--- src/rtl/riscv_ctrl_pkg.sv ---
// Shared definitions for the fetch unit and the Controller: opcode encodings
// and the fetch state encoding.
package riscv_ctrl_pkg;

  localparam logic [6:0] R_TYPE  = 7'b0110011;
  localparam logic [6:0] I_TYPE  = 7'b0010011;
  localparam logic [6:0] S_TYPE  = 7'b0100011;
  localparam logic [6:0] SB_TYPE = 7'b1100011;
  localparam logic [6:0] LOAD    = 7'b0000011;

  typedef enum logic [2:0] {
    IDLE  = 3'd0,
    REQ   = 3'd1,
    WAIT  = 3'd2,
    ISSUE = 3'd3,
    HALT  = 3'd4
  } fetch_state_t;

endpackage

--- src/rtl/fetch_opcode_check.sv ---
// Combinational legality decode of a fetched opcode; only built when
// FETCH_OPCODE_CHECK_EN is defined.
`ifdef FETCH_OPCODE_CHECK_EN
module fetch_opcode_check
  import riscv_ctrl_pkg::*;
(
  input  logic [6:0] opcode,
  output logic       legal
);

  always_comb begin
    legal = 1'b0;
    case (opcode)
      R_TYPE, I_TYPE, S_TYPE, SB_TYPE, LOAD: legal = 1'b1;
      default:                               legal = 1'b0;
    endcase
  end

endmodule
`endif

--- src/rtl/instr_fetch_unit.sv ---
// Sequential instruction fetch with branch redirect and a single outstanding
// memory request. FETCH_OPCODE_CHECK_EN adds an illegal-opcode HALT state.
module instr_fetch_unit
  import riscv_ctrl_pkg::*;
#(
  parameter int                 ADDR_W   = 32,
  parameter int                 DATA_W   = 32,
  parameter logic [ADDR_W-1:0]  RESET_PC = '0
) (
  input  logic              clk,
  input  logic              reset,
  input  logic              start,
  output logic              imem_req,
  output logic [ADDR_W-1:0] imem_addr,
  input  logic              imem_gnt,
  input  logic              imem_rvalid,
  input  logic [DATA_W-1:0] imem_rdata,
  output logic              instr_valid,
  input  logic              instr_ready,
  output logic [DATA_W-1:0] instr,
  output logic [6:0]        opcode,
  output logic [ADDR_W-1:0] instr_pc,
  input  logic              branch_taken,
  input  logic [ADDR_W-1:0] branch_target
`ifdef FETCH_OPCODE_CHECK_EN
  ,
  output logic              illegal
`endif
);

  fetch_state_t      state;
  logic [ADDR_W-1:0] pc;
  logic              drop;

  function automatic logic [ADDR_W-1:0] align_pc(input logic [ADDR_W-1:0] a);
    return {a[ADDR_W-1:2], 2'b00};
  endfunction

  // Wraps modulo 2^ADDR_W by construction.
  function automatic logic [ADDR_W-1:0] seq_pc(input logic [ADDR_W-1:0] a);
    return a + ADDR_W'(4);
  endfunction

`ifdef FETCH_OPCODE_CHECK_EN
  logic word_legal;

  fetch_opcode_check u_opcode_check (
    .opcode (imem_rdata[6:0]),
    .legal  (word_legal)
  );

  assign illegal = (state == HALT);
`endif

  assign imem_req    = (state == REQ);
  assign imem_addr   = pc;
  assign instr_valid = (state == ISSUE);
  assign opcode      = instr[6:0];

  always_ff @(posedge clk or posedge reset) begin
    if (reset) begin
      state    <= IDLE;
      pc       <= RESET_PC;
      drop     <= 1'b0;
      instr    <= '0;
      instr_pc <= '0;
    end else begin
      case (state)
        IDLE: begin
          if (start) state <= REQ;
        end
        REQ: begin
          if (branch_taken) pc <= align_pc(branch_target);
          // A grant in the redirect cycle still owes a response, which must be discarded.
          if (imem_gnt) begin
            state <= WAIT;
            drop  <= branch_taken;
          end
        end
        WAIT: begin
          if (branch_taken) pc <= align_pc(branch_target);
          if (imem_rvalid) begin
            drop <= 1'b0;
            if (drop || branch_taken) begin
              state <= REQ;
            end else begin
              instr    <= imem_rdata;
              instr_pc <= pc;
`ifdef FETCH_OPCODE_CHECK_EN
              state    <= word_legal ? ISSUE : HALT;
`else
              state    <= ISSUE;
`endif
            end
          end else if (branch_taken) begin
            drop <= 1'b1;
          end
        end
        ISSUE: begin
          // Redirect wins over the sequential successor even when the word is consumed.
          if (branch_taken) begin
            pc    <= align_pc(branch_target);
            state <= REQ;
          end else if (instr_ready) begin
            pc    <= seq_pc(pc);
            state <= REQ;
          end
        end
        default: begin
          state <= state;
        end
      endcase
    end
  end

endmodule

--- config.mk ---
export PLATFORM = asap7
export DESIGN_NAME = instr_fetch_unit
export DESIGN_NICKNAME = d
export VERILOG_FILES = /design/src/rtl/riscv_ctrl_pkg.sv /design/src/rtl/fetch_opcode_check.sv /design/src/rtl/instr_fetch_unit.sv
export SDC_FILE = /design/constraint.sdc
export NUM_CORES = 1
export LEC_CHECK = 0
export ABC_CLOCK_PERIOD_IN_PS = 410
export BUFFER_PORTS_ARGS = -buffer_cell BUFx2_ASAP7_75t_R
export CAP_MARGIN = 40
export CORE_ASPECT_RATIO = 2
export CORE_UTILIZATION = 44
export CORNER = BC
export DETAILED_ROUTE_END_ITERATION = 12
export GPL_ROUTABILITY_DRIVEN = 0
export HOLD_SLACK_MARGIN = 15.0
export PLACE_DENSITY = 0.74
export SLEW_MARGIN = 0
export SYNTH_ARGS = -nofsm -noshare
export SYNTH_HDL_FRONTEND = slang
export SYNTH_SLANG_ARGS = --single-unit
export TNS_END_PERCENT = 100
--- constraint.sdc ---
# times in ps, capacitances in fF
create_clock -name clk -period 410 [get_ports clk]
set_input_delay 41 -clock clk [delete_from_list [all_inputs] [get_ports clk]]
set_output_delay 41 -clock clk [all_outputs]
set_load 3 [all_outputs]
--- asap7_excerpts/config.mk ---
# Some lines of asap7/config.mk
# A value set with ?= is a default, which the design's own settings replace.
export DONT_USE_CELLS          = *x1p*_ASAP7* *xp*_ASAP7*
export DONT_USE_CELLS          += SDF* ICG*
export PLACE_DENSITY ?= 0.60
export MIN_ROUTING_LAYER       ?= M2
export MIN_CLK_ROUTING_LAYER   ?= M4
export MAX_ROUTING_LAYER       ?= M7
--- asap7_excerpts/tech.lef ---
# Some lines of asap7/lef/asap7_tech_1x_201209.lef
LAYER M1
  TYPE ROUTING ;
  DIRECTION VERTICAL ;
  PITCH 0.036 ;
  WIDTH 0.018 ;
END M1
LAYER M2
  TYPE ROUTING ;
  DIRECTION HORIZONTAL ;
  WIDTH 0.018 ;
  PITCH 0.045 0.036 ;
END M2
LAYER M3
  TYPE ROUTING ;
  DIRECTION VERTICAL ;
  PITCH 0.036 ;
  WIDTH 0.018 ;
END M3
LAYER M4
  TYPE ROUTING ;
  DIRECTION HORIZONTAL ;
  PITCH 0.048 ;
  WIDTH 0.024 ;
END M4
LAYER M5
  TYPE ROUTING ;
  DIRECTION VERTICAL ;
  PITCH 0.048 ;
  WIDTH 0.024 ;
END M5
LAYER M6
  TYPE ROUTING ;
  DIRECTION HORIZONTAL ;
  PITCH 0.064 ;
  WIDTH 0.032 ;
END M6
LAYER M7
  TYPE ROUTING ;
  DIRECTION VERTICAL ;
  PITCH 0.064 ;
  WIDTH 0.032 ;
  TYPE ROUTING ;
  DIRECTION VERTICAL ;
END M7
# Some lines of asap7/lef/asap7sc7p5t_28_R_1x_220121a.lef
SITE asap7sc7p5t
  CLASS CORE ;
  SIZE 0.054 BY 0.270 ;
END asap7sc7p5t
--- asap7_excerpts/setRC.tcl ---
# Some lines of asap7/setRC.tcl
# kohm/um and fF/um, for estimates until the routed wires are extracted.
set_layer_rc -layer M2 -resistance 4.62311E-02 -capacitance 1.84542E-01
set_layer_rc -layer M3 -resistance 3.63251E-02 -capacitance 1.53955E-01
set_layer_rc -layer M4 -resistance 2.03083E-02 -capacitance 1.89434E-01
set_layer_rc -layer M5 -resistance 1.93005E-02 -capacitance 1.71593E-01
set_layer_rc -layer M6 -resistance 1.18619E-02 -capacitance 1.76146E-01
set_layer_rc -layer M7 -resistance 1.25311E-02 -capacitance 1.47030E-01
set_wire_rc -signal -resistance 3.23151E-02 -capacitance 1.73323E-01
set_wire_rc -clock -resistance 5.13971E-02 -capacitance 1.44549E-01
--- asap7_excerpts/cells.lib ---
/* An excerpt, not the whole library; the values are those that the flow read. It holds, for a
   selection of cell families, the type with the most total area after synthesis (run 1). It also
   covers part of the worst setup path after layout (run 1). Delay tables are given for some arcs of
   that path, cut to the rows and columns near its slews and loads. Of an arc's conditions, only
   those that set its delay on the path are kept. Further tables are examples, with their first few
   index points only. All files have the units and conditions of the first. Everything else is left
   out. */
/* asap7/lib/NLDM/asap7sc7p5t_AO_RVT_FF_nldm_211120.lib.gz */
library (asap7sc7p5t_AO_RVT_FF_nldm_211120) {
  delay_model : table_lookup;
  capacitive_load_unit (1,ff);
  leakage_power_unit : "1pW";
  time_unit : "1ps";
  voltage_unit : "1V";
  nom_temperature : 0;
  nom_voltage : 0.77;
  operating_conditions (PVT_0P77V_0C) {
    process : 1;
    temperature : 0;
    voltage : 0.77;
  }
  lu_table_template (delay_template_7x7_x1) {
    variable_1 : input_net_transition;
    variable_2 : total_output_net_capacitance;
  }
  cell (AO21x1_ASAP7_75t_R) {
    area : 0.08748;
    pin (Y) {
      direction : output;
      function : "(A1 * A2) + (B)";
      timing () {
        related_pin : "A1";
        timing_sense : positive_unate;
        timing_type : combinational;
        cell_rise (delay_template_7x7_x1) {
          index_1 ("20, 40, 80");
          index_2 ("0.72, 1.44, 2.88");
          values ( \
            "14.6324, 16.9478, 21.0517", \
            "16.6418, 18.9863, 23.1403", \
            "19.4189, 21.8306, 26.0481" \
          );
        }
      }
    }
    pin (A1) {
      direction : input;
      capacitance : 0.620008;
    }
    pin (A2) {
      direction : input;
      capacitance : 0.634173;
    }
    pin (B) {
      direction : input;
      capacitance : 0.634463;
    }
  }
}
/* asap7/lib/NLDM/asap7sc7p5t_INVBUF_RVT_FF_nldm_220122.lib.gz */
library (asap7sc7p5t_INVBUF_RVT_FF_nldm_211120) {
  lu_table_template (delay_template_7x7_x1) {
    variable_1 : input_net_transition;
    variable_2 : total_output_net_capacitance;
  }
  cell (BUFx3_ASAP7_75t_R) {
    area : 0.08748;
    pin (Y) {
      direction : output;
      function : "A";
      timing () {
        related_pin : "A";
        timing_sense : positive_unate;
        timing_type : combinational;
        cell_rise (delay_template_7x7_x1) {
          index_1 ("80, 160");
          index_2 ("5.76, 11.52");
          values ( \
            "28.8689, 34.2457", \
            "35.0564, 40.4207" \
          );
        }
      }
    }
    pin (A) {
      direction : input;
      capacitance : 0.693513;
    }
  }
  cell (INVx1_ASAP7_75t_R) {
    area : 0.04374;
    pin (Y) {
      direction : output;
      function : "!A";
      timing () {
        related_pin : "A";
        timing_sense : negative_unate;
        timing_type : combinational;
        cell_rise (delay_template_7x7_x1) {
          index_1 ("40, 80");
          index_2 ("2.88, 5.76, 11.52, 23.04");
          values ( \
            "21.4407, 30.6086, 45.8807, 76.0423", \
            "28.861, 41.2033, 59.6935, 89.9615" \
          );
        }
      }
    }
    pin (A) {
      direction : input;
      capacitance : 0.683716;
    }
  }
}
/* asap7/lib/NLDM/asap7sc7p5t_OA_RVT_FF_nldm_211120.lib.gz */
library (asap7sc7p5t_OA_RVT_FF_nldm_211120) {
  lu_table_template (delay_template_7x7_x1) {
    variable_1 : input_net_transition;
    variable_2 : total_output_net_capacitance;
  }
  cell (OA21x2_ASAP7_75t_R) {
    area : 0.10206;
    leakage_power () {
      value : 118.393;
    }
    pin (Y) {
      direction : output;
      function : "(A1 * B) + (A2 * B)";
      timing () {
        related_pin : "B";
        timing_sense : positive_unate;
        timing_type : combinational;
        when : "(A1 * !A2)";
        cell_rise (delay_template_7x7_x1) {
          index_1 ("5, 10, 20");
          index_2 ("1.44, 2.88");
          values ( \
            "16.2206, 18.7715", \
            "17.1387, 19.688", \
            "18.9316, 21.4773" \
          );
        }
      }
    }
    pin (A1) {
      direction : input;
      capacitance : 0.618357;
    }
    pin (A2) {
      direction : input;
      capacitance : 0.64849;
    }
    pin (B) {
      direction : input;
      capacitance : 0.636321;
    }
  }
}
/* asap7/lib/NLDM/asap7sc7p5t_SIMPLE_RVT_FF_nldm_211120.lib.gz */
library (asap7sc7p5t_SIMPLE_RVT_FF_nldm_250407) {
  cell (NAND2x1_ASAP7_75t_R) {
    area : 0.08748;
    cell_leakage_power : 73.0228;
    leakage_power () {
      value : 73.0228;
    }
    pin (Y) {
      direction : output;
      function : "(!A) + (!B)";
    }
    pin (A) {
      direction : input;
      capacitance : 1.07898;
    }
    pin (B) {
      direction : input;
      capacitance : 1.08055;
    }
  }
}
/* asap7/lib/NLDM/asap7sc7p5t_SEQ_RVT_FF_nldm_220123.lib */
library (asap7sc7p5t_SEQ_RVT_FF_nldm_220123) {
  lu_table_template (delay_template_7x7) {
    variable_1 : input_net_transition;
    variable_2 : total_output_net_capacitance;
  }
  power_lut_template (passive_power_template_7x1) {
    variable_1 : input_transition_time;
  }
  cell (DFFASRHQNx1_ASAP7_75t_R) {
    area : 0.37908;
    leakage_power () {
      value : 190.671;
    }
    pin (QN) {
      direction : output;
      function : "IQN";
      timing () {
        related_pin : "CLK";
        timing_sense : non_unate;
        timing_type : rising_edge;
        cell_fall (delay_template_7x7) {
          index_1 ("20, 40");
          index_2 ("5.76, 11.52");
          values ( \
            "60.73, 76.2625", \
            "64.8754, 80.4174" \
          );
        }
      }
    }
    pin (CLK) {
      direction : input;
      capacitance : 0.503152;
      internal_power () {
        when : "(!D * !RESETN * !SETN * !QN)";
        rise_power (passive_power_template_7x1) {
          index_1 ("5, 10, 20");
          values ( \
            "0.3345, 0.32966, 0.324972" \
          );
        }
      }
    }
    pin (D) {
      direction : input;
      capacitance : 0.623429;
    }
    pin (RESETN) {
      direction : input;
      capacitance : 0.802909;
    }
    pin (SETN) {
      direction : input;
      capacitance : 1.16446;
    }
    ff (IQN,IQNN) {
      clear : "!SETN";
      clocked_on : "CLK";
      next_state : "!D";
      preset : "!RESETN";
    }
  }
}
## After elaboration in Yosys (flattened, before gate mapping)

Cells that the tools add are included.

| storage, ports and cells | value |
|---|---|
| bits in registers | 100 |
| output and inout port bits | 105 |
| logic and storage cells | 41 |

| cells by class | value |
|---|---|
| add/sub/neg operators | 1 |
| equal/unequal tests | 9 |
| mux-type cells | 15 |
| bitwise operators | 1 |
| reduce and logical (&&, ||, !) cells | 10 |

Operators with widths:

| operator | number |
|---|---|
| two-way mux 32 bit | 3 |
| one-hot mux 32 bit (2 select lines) | 1 |
| adder 32 x 3 -> 32 bit (second input constant) | 1 |
| two-way mux 3 bit | 5 |
| one-hot mux 3 bit (4 select lines) | 1 |
| AND reduction 3 bit | 3 |
| equality test 3 x 2 -> 1 bit (second input constant) | 2 |
| AND reduction 5 bit | 1 |
| inequality test 2 x 1 -> 1 bit (second input constant) | 2 |
| inequality test 2 bit (second input constant) | 2 |
| nonzero test 2 bit | 2 |
| nonzero test 4 bit | 1 |
| equality test 3 x 1 -> 1 bit (second input constant) | 1 |
| zero test 3 bit | 1 |
| two-way mux 1 bit | 3 |
| inequality test 3 x 1 -> 1 bit (second input constant) | 1 |
| inequality test 3 bit (second input constant) | 1 |
| two-way mux 2 bit | 1 |
| one-hot mux 1 bit (2 select lines) | 1 |
| OR reduction 2 bit | 1 |
| logical OR 1 bit | 1 |
| NOT 1 bit | 1 |

## Logic depth before layout (Yosys ltp)

Gate-level depths: netlist (run 1).

| depth | value |
|---|---|
| word-level depth | 4 |
| mapped depth | 8 |
| gate-level depth less buffers | 5 |

## Worst setup path before layout (run 1)

Ideal clock, no wire load.

| path | value |
|---|---|
| path kind | flip-flop to flip-flop |
| start point | register pc[5], in the netlist imem_addr[5] |
| end point | register pc[20], in the netlist imem_addr[20] |
| setup time | 15.4 ps |
| arrival time | 211.1 ps |
| slack | 183.4 ps |
| stages on the path, launching flop included | 8 |
| buffers on the path | 2 |
| clock period less this slack | 226.6 ps |
| path through | DFFASRHQNx1 -> OR5x1 -> OR4x1 -> BUFx6f -> BUFx6f -> OR4x1 -> AO21x1 -> AOI22x1 |

| on the way | value |
|---|---|
| word-level cells in the longest chain between the ends | 4 |

RTL lines:

| item | line | source |
|---|---|---|
| start: declaration | instr_fetch_unit.sv:32 | `logic [ADDR_W-1:0] pc;` |
| start signal: assignment | instr_fetch_unit.sv:73 | `if (branch_taken) pc <= align_pc(branch_target);` |
| start signal: assignment | instr_fetch_unit.sv:81 | `if (branch_taken) pc <= align_pc(branch_target);` |
| start signal: assignment | instr_fetch_unit.sv:102 | `pc <= align_pc(branch_target);` |
| adder 32 x 3 -> 32 bit | instr_fetch_unit.sv:41 | `return a + ADDR_W'(4);` |
| two-way mux 32 bit | instr_fetch_unit.sv:104 | `end else if (instr_ready) begin` |
| two-way mux 32 bit | instr_fetch_unit.sv:101 | `if (branch_taken) begin` |
| one-hot mux 32 bit (2 select lines) | instr_fetch_unit.sv:68 | `case (state)` |

Every way passes these cells. The select of a mux whose other input is x is not followed.
A chain may end at the register's enable or synchronous reset.

## Final worst setup path (run 1)

| path | value |
|---|---|
| start point | register state[0] |
| end point | register pc[15], in the netlist imem_addr[15] |

| on the way | value |
|---|---|
| word-level cells in the longest chain between the ends | 4 |

RTL lines:

| item | line | source |
|---|---|---|
| start: declaration | instr_fetch_unit.sv:31 | `fetch_state_t state;` |
| start signal: assignment | instr_fetch_unit.sv:110 | `state <= state;` |
| equality test 3 x 1 -> 1 bit / equality test 3 x 2 -> 1 bit (equally long branches) | instr_fetch_unit.sv:68 |  |
| OR reduction 2 bit (no source line) | - |  |
| inequality test 2 x 1 -> 1 bit (no source line) / nonzero test 2 bit (equally long branches) | - |  |
| AND reduction 3 bit (no source line) | - |  |

Parallel ways exist; a longest one is shown, timed or not.

## The excerpt's cells in the synthesized netlist (run 1)

Instances and area:

| library cell | number | total area (sq um) |
|---|---|---|
| DFFASRHQNx1 | 95 | 36.013 |
| OA21x2 | 79 | 8.063 |
| NAND2x1 | 66 | 5.774 |
| INVx1 | 100 | 4.374 |
| AO21x1 | 34 | 2.974 |
| BUFx3 | 1 | 0.087 |
| types not in the excerpt (26) | 173 | 17.802 |
| all cells | 548 | 75.087 |

## Slew, load and delay along the final worst setup path (run 1)

Loads are pin plus wire capacitance. Wire resistance can move a delay away from a plain table lookup.

| launch | value |
|---|---|
| path kind | flip-flop to flip-flop |
| clock arrival at the launching flip-flop | 48.1 ps |

Arc by arc:

| library cell | pins | edge in and out | input wire delay (ps) | input transition (ps) | output load (fF) | cell delay (ps) | arrival at the output (ps) |
|---|---|---|---|---|---|---|---|
| DFFASRHQNx1 | CLK -> QN | rise -> fall | 0.0 | 20.6 | 7.36 | 64.8 | 112.9 |
| INVx1 | A -> Y | fall -> rise | 0.3 | 50.2 | 10.24 | 45.5 | 158.6 |
| AO21x1 | A1 -> Y | rise -> rise | 0.9 | 71.1 | 1.64 | 21.7 | 181.3 |
| AO22x1 | B1 -> Y | rise -> rise | 0.1 | 14.1 | 19.65 | 66.1 | 247.5 |
| BUFx3 | A -> Y | rise -> rise | 4.4 | 127.3 | 10.99 | 37.0 | 288.8 |
| AO21x1 | A1 -> Y | rise -> rise | 0.7 | 27.9 | 0.70 | 15.3 | 304.9 |
| OA21x2 | B -> Y | rise -> rise | 0.1 | 8.0 | 0.77 | 15.6 | 320.5 |

| at the end point | value |
|---|---|
| arrival time | 320.5 ps |
| required time | 445.2 ps |
| slack | 124.6 ps |

==> results of run 1 <==
-- layout make-up --
type	count	area, µm²	area share [%]
Sequential cell	95	36.0	35.7
Clock buffer	14	1.55	1.53
Clock inverter	2	0.160	0.159
Multi-Input combinational cell	306	31.2	30.9
Tie cell	99	4.33	4.30
Tap cell	136	3.97	3.93
Timing Repair Buffer	258	19.2	19.1
Inverter	100	4.39	4.35
-- logic make-up after synthesis --
logic type	synth area share [%]
xor+xnor	0.214
buf+inv	10.4
compound gates	25.0
other cells	0.117
simple gates	16.3
flops	48.0
-- power breakdown --
group | internal [mW] | switching [mW] | total [mW] | leakage (nW)
Clock | 0.0920 | 0.116 | 0.208 | 1.31
Combinational | 0.531 | 0.585 | 1.12 | 36.8
Sequential | 0.601 | 0.164 | 0.765 | 11.8
-- path summary, 6_finish.rpt --
kind,start,to,slack [ps],depth (start not counted)
worst max-delay path,state[0],imem_addr[15],125,6
min in group clk,branch_target[16],imem_addr[16],18,4
worst min register to register,imem_addr[8],imem_addr[8],44,1
max in group asynchronous,reset,imem_addr[11],346,3
worst min-delay path,reset,instr[8],11,3
worst max register to register,state[0],imem_addr[15],125,6
-- layer usage --
metal / up-vias / wire length [µm]
M1: 2340 / -
M2: 3292 / 581
M3: 376 / 812
M4: 88 / 196
M5: 0 / 93
M6: 0 / 0
M7: - / 0
-- synthesized netlist by cell type, drive strengths merged (5+ instances only) --
| master | number |
|---|---|
| BUF | 45 |
| NAND2 | 66 |
| INV | 100 |
| AO21 | 34 |
| OAI21 | 14 |
| OR3 | 24 |
| OA211 | 12 |
| OA21 | 79 |
| AND2 | 6 |
| OR4 | 14 |
| DFFASRHQN | 95 |
| AOI22 | 13 |
| OAI22 | 5 |
-- timing repair --
action	CTS	global route
resized for setup	0	0
hold buffers	70	12
hold endpoints to repair	47	12
-- tightest hold or removal path, delay by kind of cell --
family,cells,cell delay [ps]
buffers and inverters,3,46
-- through the flow --
step,utilization (%),total power [mW],worst slack (ps),instances,hold slack [ps]
floorplan,-,1.61,183,645,40.9
global placement,55.1,1.86,127,911,43.4
detailed placement,55.2,1.87,133,912,43.2
CTS,59.3,2.09,129,998,15.0
global route,59.8,2.16,119,1010,12.4
finish,59.8,2.09,125,1010,10.9
-- registers in the layout, summed over array words and instances (netlist names) --
register   count
instr_pc      30
state          2
imem_addr     30
drop           1
instr         32
==> run metrics, run 1 <==
outcome finished clean; die area 230 µm²; I/O Buffers 169; ys flop type DFFASRHQNx1; M3 usage 17.7%; largest area contributor in the netlist DFFASRHQNx1; Tmin final 285 ps; top cells by area, synth DFFASRHQNx1 (48%), OA21x2 (11%), NAND2x1 (7.7%); clk_skew 3.44 ps; H-tree Lvls 3; CP Max Fanout 19; CP most frequent cell AO21x1; RSZ-0062 raised after global routing false; commonest non-fill, non-tap cell in the layout BUFx2; post-route clock period utilization 69.6%; Power Density 20700 nW/µm²; ratio of cells with drive above 1 in the final layout 43.9%; Row Count 68; GR peak layer M2; Worst EP required 445 ps; Net count, final 940; final setup vio count 0; crit-path max cell delay 66 ps; crit path DAT 321 ps; global route total overflow 0; total number of vias 6096; vias per cell 6.04; Remaining DRCs 0; GRT Total Usage 8.97%; Critical Path End Type flip-flop; Crit Path Class reg2reg; final instance area 101 µm²; worst path cell trace INVx1 -> AO21x1 -> AO22x1 -> BUFx3 -> AO21x1 -> OA21x2; wire per inst 1.67 µm; initial DRC count 133; drt first pass iters 4; Synth warnings 1; most frequent cells in the layout BUFx2 (254), INVx1 (99), DFFASRHQNx1 (95), TIEHIx1 (95), OA21x2 (79); core area 169 µm²; worst skew pair latency 49 ps; clock-pin slew on the worst setup and hold paths 21 ps; Die W 11.2 µm; Area after DPL 93.1 µm²; drt total wl 1680 µm; Post-synth ARST share 100%; initial core utilization 44.6%; I/O pin count 176; antenna-violating nets left 0; final hold vios 0; sequential-to-total area share from yosys stat 48.0%; maxcap violations 0; IR drop worst, VDD 5.48 mV; first-pass GRT wire length 2690 µm; ant diodes 0; syn_area_per_cell 0.137 µm²; WP buf/inv 2; Slew Viols, Final 0; P_leak 49.9 nW; HP Class in2async; total CTS buffers 9; largest net degree at the start of global routing 96; Max Clock Freq 3500 MHz; post-CTS setup buffers 0; routing usage on M2 18.8%; Syn Inst Count 548; Worst slew margin 48.4%; clock buffer depth 2; Setup crit start kind flip-flop; Final HPWL DP 1170 µm; Slowest cell on crit path AO22x1; clk sinks 95; Slew @ Worst Pin 165 ps; top cell type's share of synthesized area 48.0%; die height 20.5 µm; Filler cells 985; M4 GRT Util 4.03%; vias in the first global route 5801; Syn-to-layout area delta 34.2%; Yosys reg bits 95; Root Buffer BUFx4; Largest delay share family, worst path compound AO/OA/AOI/OAI gates; Total Neg Setup Slack 0 ps; Unique masters post-synth 32; synthesized area 75.1 µm²; CTS tree built
Power figures use the tool's default switching activity.
==> inputs of run 2 (changes only) <==
--- a/config.mk
+++ b/config.mk
@@ -5,7 +5,7 @@
 export SDC_FILE = /design/constraint.sdc
 export NUM_CORES = 1
 export LEC_CHECK = 0
-export ABC_CLOCK_PERIOD_IN_PS = 410
+export ABC_CLOCK_PERIOD_IN_PS = 250
 export BUFFER_PORTS_ARGS = -buffer_cell BUFx2_ASAP7_75t_R
 export CAP_MARGIN = 40
 export CORE_ASPECT_RATIO = 2
@@ -14,7 +14,7 @@
 export DETAILED_ROUTE_END_ITERATION = 12
 export GPL_ROUTABILITY_DRIVEN = 0
 export HOLD_SLACK_MARGIN = 15.0
-export PLACE_DENSITY = 0.74
+export PLACE_DENSITY = 0.77
 export SLEW_MARGIN = 0
 export SYNTH_ARGS = -nofsm -noshare
 export SYNTH_HDL_FRONTEND = slang
==> constraint.sdc (replaced) <==
# times in ps, capacitances in fF
create_clock -name clk -period 250 [get_ports clk]
set_input_delay 25 -clock clk [delete_from_list [all_inputs] [get_ports clk]]
set_output_delay 25 -clock clk [all_outputs]
set_load 3 [all_outputs]
==> run 2 against run 1 <==
Against the previous run:
- sequential power grew 58%
- largest cell class unchanged
- combinational power grew 87%
- clock power grew 49%
- worst hold slack gained 6.1 ps
- via count grew 7.1%
- design area grew 7.9%
- flip-flop and latch count is the same
- power grew 73%
- clock skew grew 0.33 ps
- routed wire length grew 6.0%
- critical path depth grew 1
==> run metrics, run 2 (synthesized netlist as in run 1, its figures left out) <==
clock-pin slew on the worst setup and hold paths 21 ps; core area 169 µm²; Worst slew margin 67.0%; H-tree Lvls 3; initial core utilization 44.6%; die height 20.5 µm; Largest delay share family, worst path simple AND/OR/NAND/NOR gates; final setup vio count 0; Util after Layout 64.5%; CTS tree built; clk sinks 95; post-CTS setup buffers 0; HP Class in2async; most flop-heavy register instr; Syn-to-layout area delta 44.8%; total CTS buffers 9; Worst EP required 294 ps; combinational power share 57.9%; M3 WL post-DR 882 µm; Tmin final 240 ps; largest net degree at the start of global routing 36; Remaining DRCs 0; Internal 2.14 mW; IR drop worst, VDD 8.39 mV; Final HPWL DP 1250 µm; FF-to-FF End imem_addr[18]; Row Count 68; Crit. Startpoint imem_addr[5]; drt total wl 1790 µm; outcome finished clean; wire per inst 1.60 µm; Slew Viols, Final 0; most frequent cells in the layout BUFx2 (334), INVx1 (99), DFFASRHQNx1 (95), TIEHIx1 (95), OA21x2 (79); RSZ-0062 raised after global routing false; ratio of cells with drive above 1 in the final layout 49.8%; sequential share of power 33.5%; global route total overflow 0; Non-Filler Instances 1113; Slowest cell on crit path OR4x1; worst skew pair latency 49 ps; Filler cells 899; vias per cell 5.87; Critical Path End Type flip-flop; Power Density 33200 nW/µm²; Max Clock Freq 4160 MHz; Critical Path Stages 7; clk_skew 3.77 ps; worst path cell trace OR5x1 -> OR4x1 -> BUFx3 -> OR3x1 -> OAI22x1 -> BUFx2 -> AOI22x1; WL M2 595 µm; first-pass GRT wire length 2940 µm; ant diodes 0; Crit Path Class reg2reg; GRT Total Usage 9.76%; I/O Buffers 169; number of flip-flops in the largest register 32; Total Neg Setup Slack 0 ps; initial DRC count 198; maxcap violations 0; sw frac 40.8%; crit-path max cell delay 50 ps; Area after DPL 95.4 µm²; M4 Routed Length 220 µm; CP endpoint imem_addr[18]; final hold vios 0; post-route clock period utilization 96.1%; final instance area 109 µm²; worst setup margin 9.71 ps; Switch Pwr 1.47 mW; antenna-violating nets left 0; R2R depth 7; crit path DAT 284 ps; Register Area 36.0 µm²; Setup crit start kind flip-flop; clock buffer depth 2; vias in the first global route 6351; R2R Setup Slk 10 ps; hold_ws 17.0 ps; Net count, final 1044; WP buf/inv 2; area of the multi-input gates 31.2 µm²; CP Max Fanout 9; total number of vias 6529; commonest non-fill, non-tap cell in the layout BUFx2; P_leak 56.1 nW; die area 230 µm²; I/O pin count 176; drt first pass iters 4; Die W 11.2 µm; Tot Pwr 3.61 mW; worst r2r src imem_addr[5]; number of instances in the placed design 935; Setup WS pre-CTS 17.9 ps; Root Buffer BUFx4; clock share of power 8.6%; Slew @ Worst Pin 106 ps
==> run 2: cell count changes in the layout (fill, tap and decap cells not counted), sizes merged <==
cell / change
BUF: +102
INV: +1
==> run 2: what timing repair did <==
action | 4_1_cts | 5_1_grt
endpoints found under the hold margin | 90 | 3
hold buffers | 160 | 3
resized for setup | 0 | 0
==> run 2: tightest hold or removal path, stage by stage <==
cell and delay (ps):
BUFx2 10, BUFx2 12, BUFx2 13, INVx2 32
==> run 2: power by group through the flow <==
stage	clock network (mW)	registers, mW	logic [mW]
after CTS	0.314	1.21	2.08
final	0.309	1.21	2.09
after detailed placement	0	1.23	1.92
after floorplan	0	1.22	1.42
after global placement	0	1.22	1.91
after global routing	0.328	1.23	2.18
==> run 2: layer usage <==
metal,part of all wire [%],track usage (%),vias to the layer above
M1,-,-,2547
M2,33,20.6,3443
M3,49,19.8,452
M4,12,3.87,85
M5,4.8,3.61,2
M6,0,0,0
M7,0,0,-
==> run 2: area by class of cell <==
class	instances	share of cell area (%)
flip-flops and latches	95	33.1
multi-input cells	306	28.7
repair buffers	362	25.2
inverters	100	4.04
tie cells	99	3.98
well taps	136	3.65
clock buffers	12	1.14
clock inverters	3	0.215
==> run 2: how the worst min path moves through the flow <==
stage                                  from             to  slack [ps]
after floorplan            branch_target[5]   imem_addr[5]          28
after global placement       imem_rdata[25]      instr[25]          41
after detailed placement      imem_rdata[0]       instr[0]          41
after CTS                 branch_target[12]  imem_addr[12]          15
after global routing            instr_ready       state[1]          16
final                                 reset       instr[5]          17
==> inputs of run 3 (changes only) <==
--- a/config.mk
+++ b/config.mk
@@ -5,7 +5,7 @@
 export SDC_FILE = /design/constraint.sdc
 export NUM_CORES = 1
 export LEC_CHECK = 0
-export ABC_CLOCK_PERIOD_IN_PS = 250
+export ABC_CLOCK_PERIOD_IN_PS = 292
 export BUFFER_PORTS_ARGS = -buffer_cell BUFx2_ASAP7_75t_R
 export CAP_MARGIN = 40
 export CORE_ASPECT_RATIO = 2
@@ -14,7 +14,7 @@
 export DETAILED_ROUTE_END_ITERATION = 12
 export GPL_ROUTABILITY_DRIVEN = 0
 export HOLD_SLACK_MARGIN = 15.0
-export PLACE_DENSITY = 0.77
+export PLACE_DENSITY = 0.74
 export SLEW_MARGIN = 0
 export SYNTH_ARGS = -nofsm -noshare
 export SYNTH_HDL_FRONTEND = slang
==> constraint.sdc (replaced) <==
# times in ps, capacitances in fF
create_clock -name clk -period 292 [get_ports clk]
set_input_delay 58.4 -clock clk [delete_from_list [all_inputs] [get_ports clk]]
set_output_delay 58.4 -clock clk [all_outputs]
set_load 3 [all_outputs]
==> run 3 against run 2 <==
Against the previous run:
- power decreased by 19%
- global-route usage decreased by 1.2 points
- via count decreased by 12%
- worst hold slack improved by 4.4 ps
- clock skew decreased by 0.68 ps
- largest power group unchanged
- core utilization decreased by 7.7 points
==> run metrics, run 3 (synthesized netlist as in run 1, its figures left out) <==
RSZ-0062 raised after global routing false; drt first pass iters 4; Die W 11.2 µm; WL M2 558 µm; die height 20.5 µm; total number of vias 5757; IR drop worst, VDD 6.46 mV; Worst slew margin 67.2%; I/O Buffers 169; initial DRC count 147; post-CTS sizing 0; die area 230 µm²; antenna-violating nets left 0; R2R depth 6; HP Class in2reg; Hold Path Depth 2; M3 WL post-DR 721 µm; vias in the first global route 5417; H-tree Lvls 3; worst r2r src state[0]; Setup crit start kind flip-flop; core area 169 µm²; Slew Viols, Final 0; Slew @ Worst Pin 105 ps; drt total wl 1590 µm; global route total overflow 0; Remaining DRCs 0; P_leak 47.3 nW; initial core utilization 44.6%; Syn-to-layout area delta 27.5%; ratio of cells with drive above 1 in the final layout 38.8%; vias per cell 6.14; Max Clock Freq 3790 MHz; I/O pin count 176; Row Count 68; Total Neg Setup Slack 0 ps; FF-to-FF End imem_addr[15]; Net count, final 867; largest net degree at the start of global routing 55; Crit Path Class reg2out; outcome finished clean; wire per inst 1.70 µm; CTS tree built; Crit. Startpoint state[0]; final setup vio count 0; Hold Buf Count CTS 0; worst skew pair latency 49 ps; final hold vios 0; most flop-heavy register instr; clock buffer depth 2; CP endpoint imem_req; Final HPWL DP 1240 µm; Power Density 30500 nW/µm²; area of the multi-input gates 31.2 µm²; maxcap violations 0; hold_ws 21.4 ps; Root Buffer BUFx4; total CTS buffers 9; GRT Total Usage 8.55%; Filler cells 967; Critical Path End Type output pin; crit path DAT 205 ps; Worst EP required 234 ps; Tmin final 264 ps; post-route clock period utilization 90.3%; Register Area 36.0 µm²; highest routed metal layer M5; clk_skew 3.09 ps; first-pass GRT wire length 2540 µm; M4 Routed Length 195 µm; clk sinks 95; number of flip-flops in the largest register 32; commonest non-fill, non-tap cell in the layout BUFx2; post-CTS setup buffers 0; most frequent cells in the layout BUFx2 (171), INVx1 (99), DFFASRHQNx1 (95), TIEHIx1 (95), OA21x2 (79); ant diodes 0; CP Max Fanout 8; clock-pin slew on the worst setup and hold paths 20 ps; R2R Setup Slk 38 ps
[run 3: cell types whose count changed in the layout (fill, tap and decap cells not counted)]
cell	change
INVx4	-1
BUFx12	+1
BUFx2	-163
BUFx8	+1
BUFx3	-11
BUFx6f	-3
[run 3: routing by layer]
| layer | GRT usage [%] | up-vias |
|---|---|---|
| M1 | - | 2194 |
| M4 | 4.22 | 95 |
| M3 | 15.6 | 349 |
| M5 | 4.52 | 0 |
| M6 | 0 | 0 |
| M7 | 0 | - |
| M2 | 18.3 | 3119 |
[run 3: how the worst min path moves through the flow]
stage	start	end	slack (ps)
2_1_floorplan	imem_addr[23]	imem_addr[23]	41
3_3_place_gp	imem_addr[17]	imem_addr[17]	43
3_5_place_dp	imem_addr[8]	imem_addr[8]	44
4_1_cts	imem_rdata[30]	instr[30]	19
5_1_grt	imem_rdata[27]	instr[27]	18
6_report	imem_rdata[14]	instr[14]	21
[run 3: worst max-delay path, stage by stage, from the launching register on]
cell and delay [ps]:
DFFASRHQNx1 64, INVx1 34, BUFx3 23, AND2x2 15
BUFx2 17
[run 3: area by class of cell]
cell class	instances	share of cell area (%)
Sequential cell	95	37.6
Timing Repair Buffer	185	14.7
Inverter	100	4.58
Clock inverter	2	0.152
Multi-Input combinational cell	306	32.6
Tie cell	99	4.52
Tap cell	136	4.14
Clock buffer	14	1.72
[run 3: power breakdown]
| group | internal [mW] | total (mW) | switching (mW) | leakage (nW) |
|---|---|---|---|---|
| combinational | 0.731 | 1.54 | 0.814 | 34.1 |
| sequential | 0.842 | 1.07 | 0.229 | 11.8 |
| clock | 0.140 | 0.300 | 0.160 | 1.40 |
| total | 1.71 | 2.92 | 1.20 | 47.3 |
[run 3: through the flow]
stage	util, %	cells	setup WS (ps)	power [mW]	cell area [µm²]
after floorplan	-	645	59.8	2.26	79.3
after global placement	55.7	921	46.4	2.62	94.0
after detailed placement	55.7	921	44.1	2.64	94.0
after CTS	56.8	937	26.7	2.93	95.7
after global routing	56.8	937	20.9	3.02	95.7
final	56.8	937	28.2	2.92	95.7
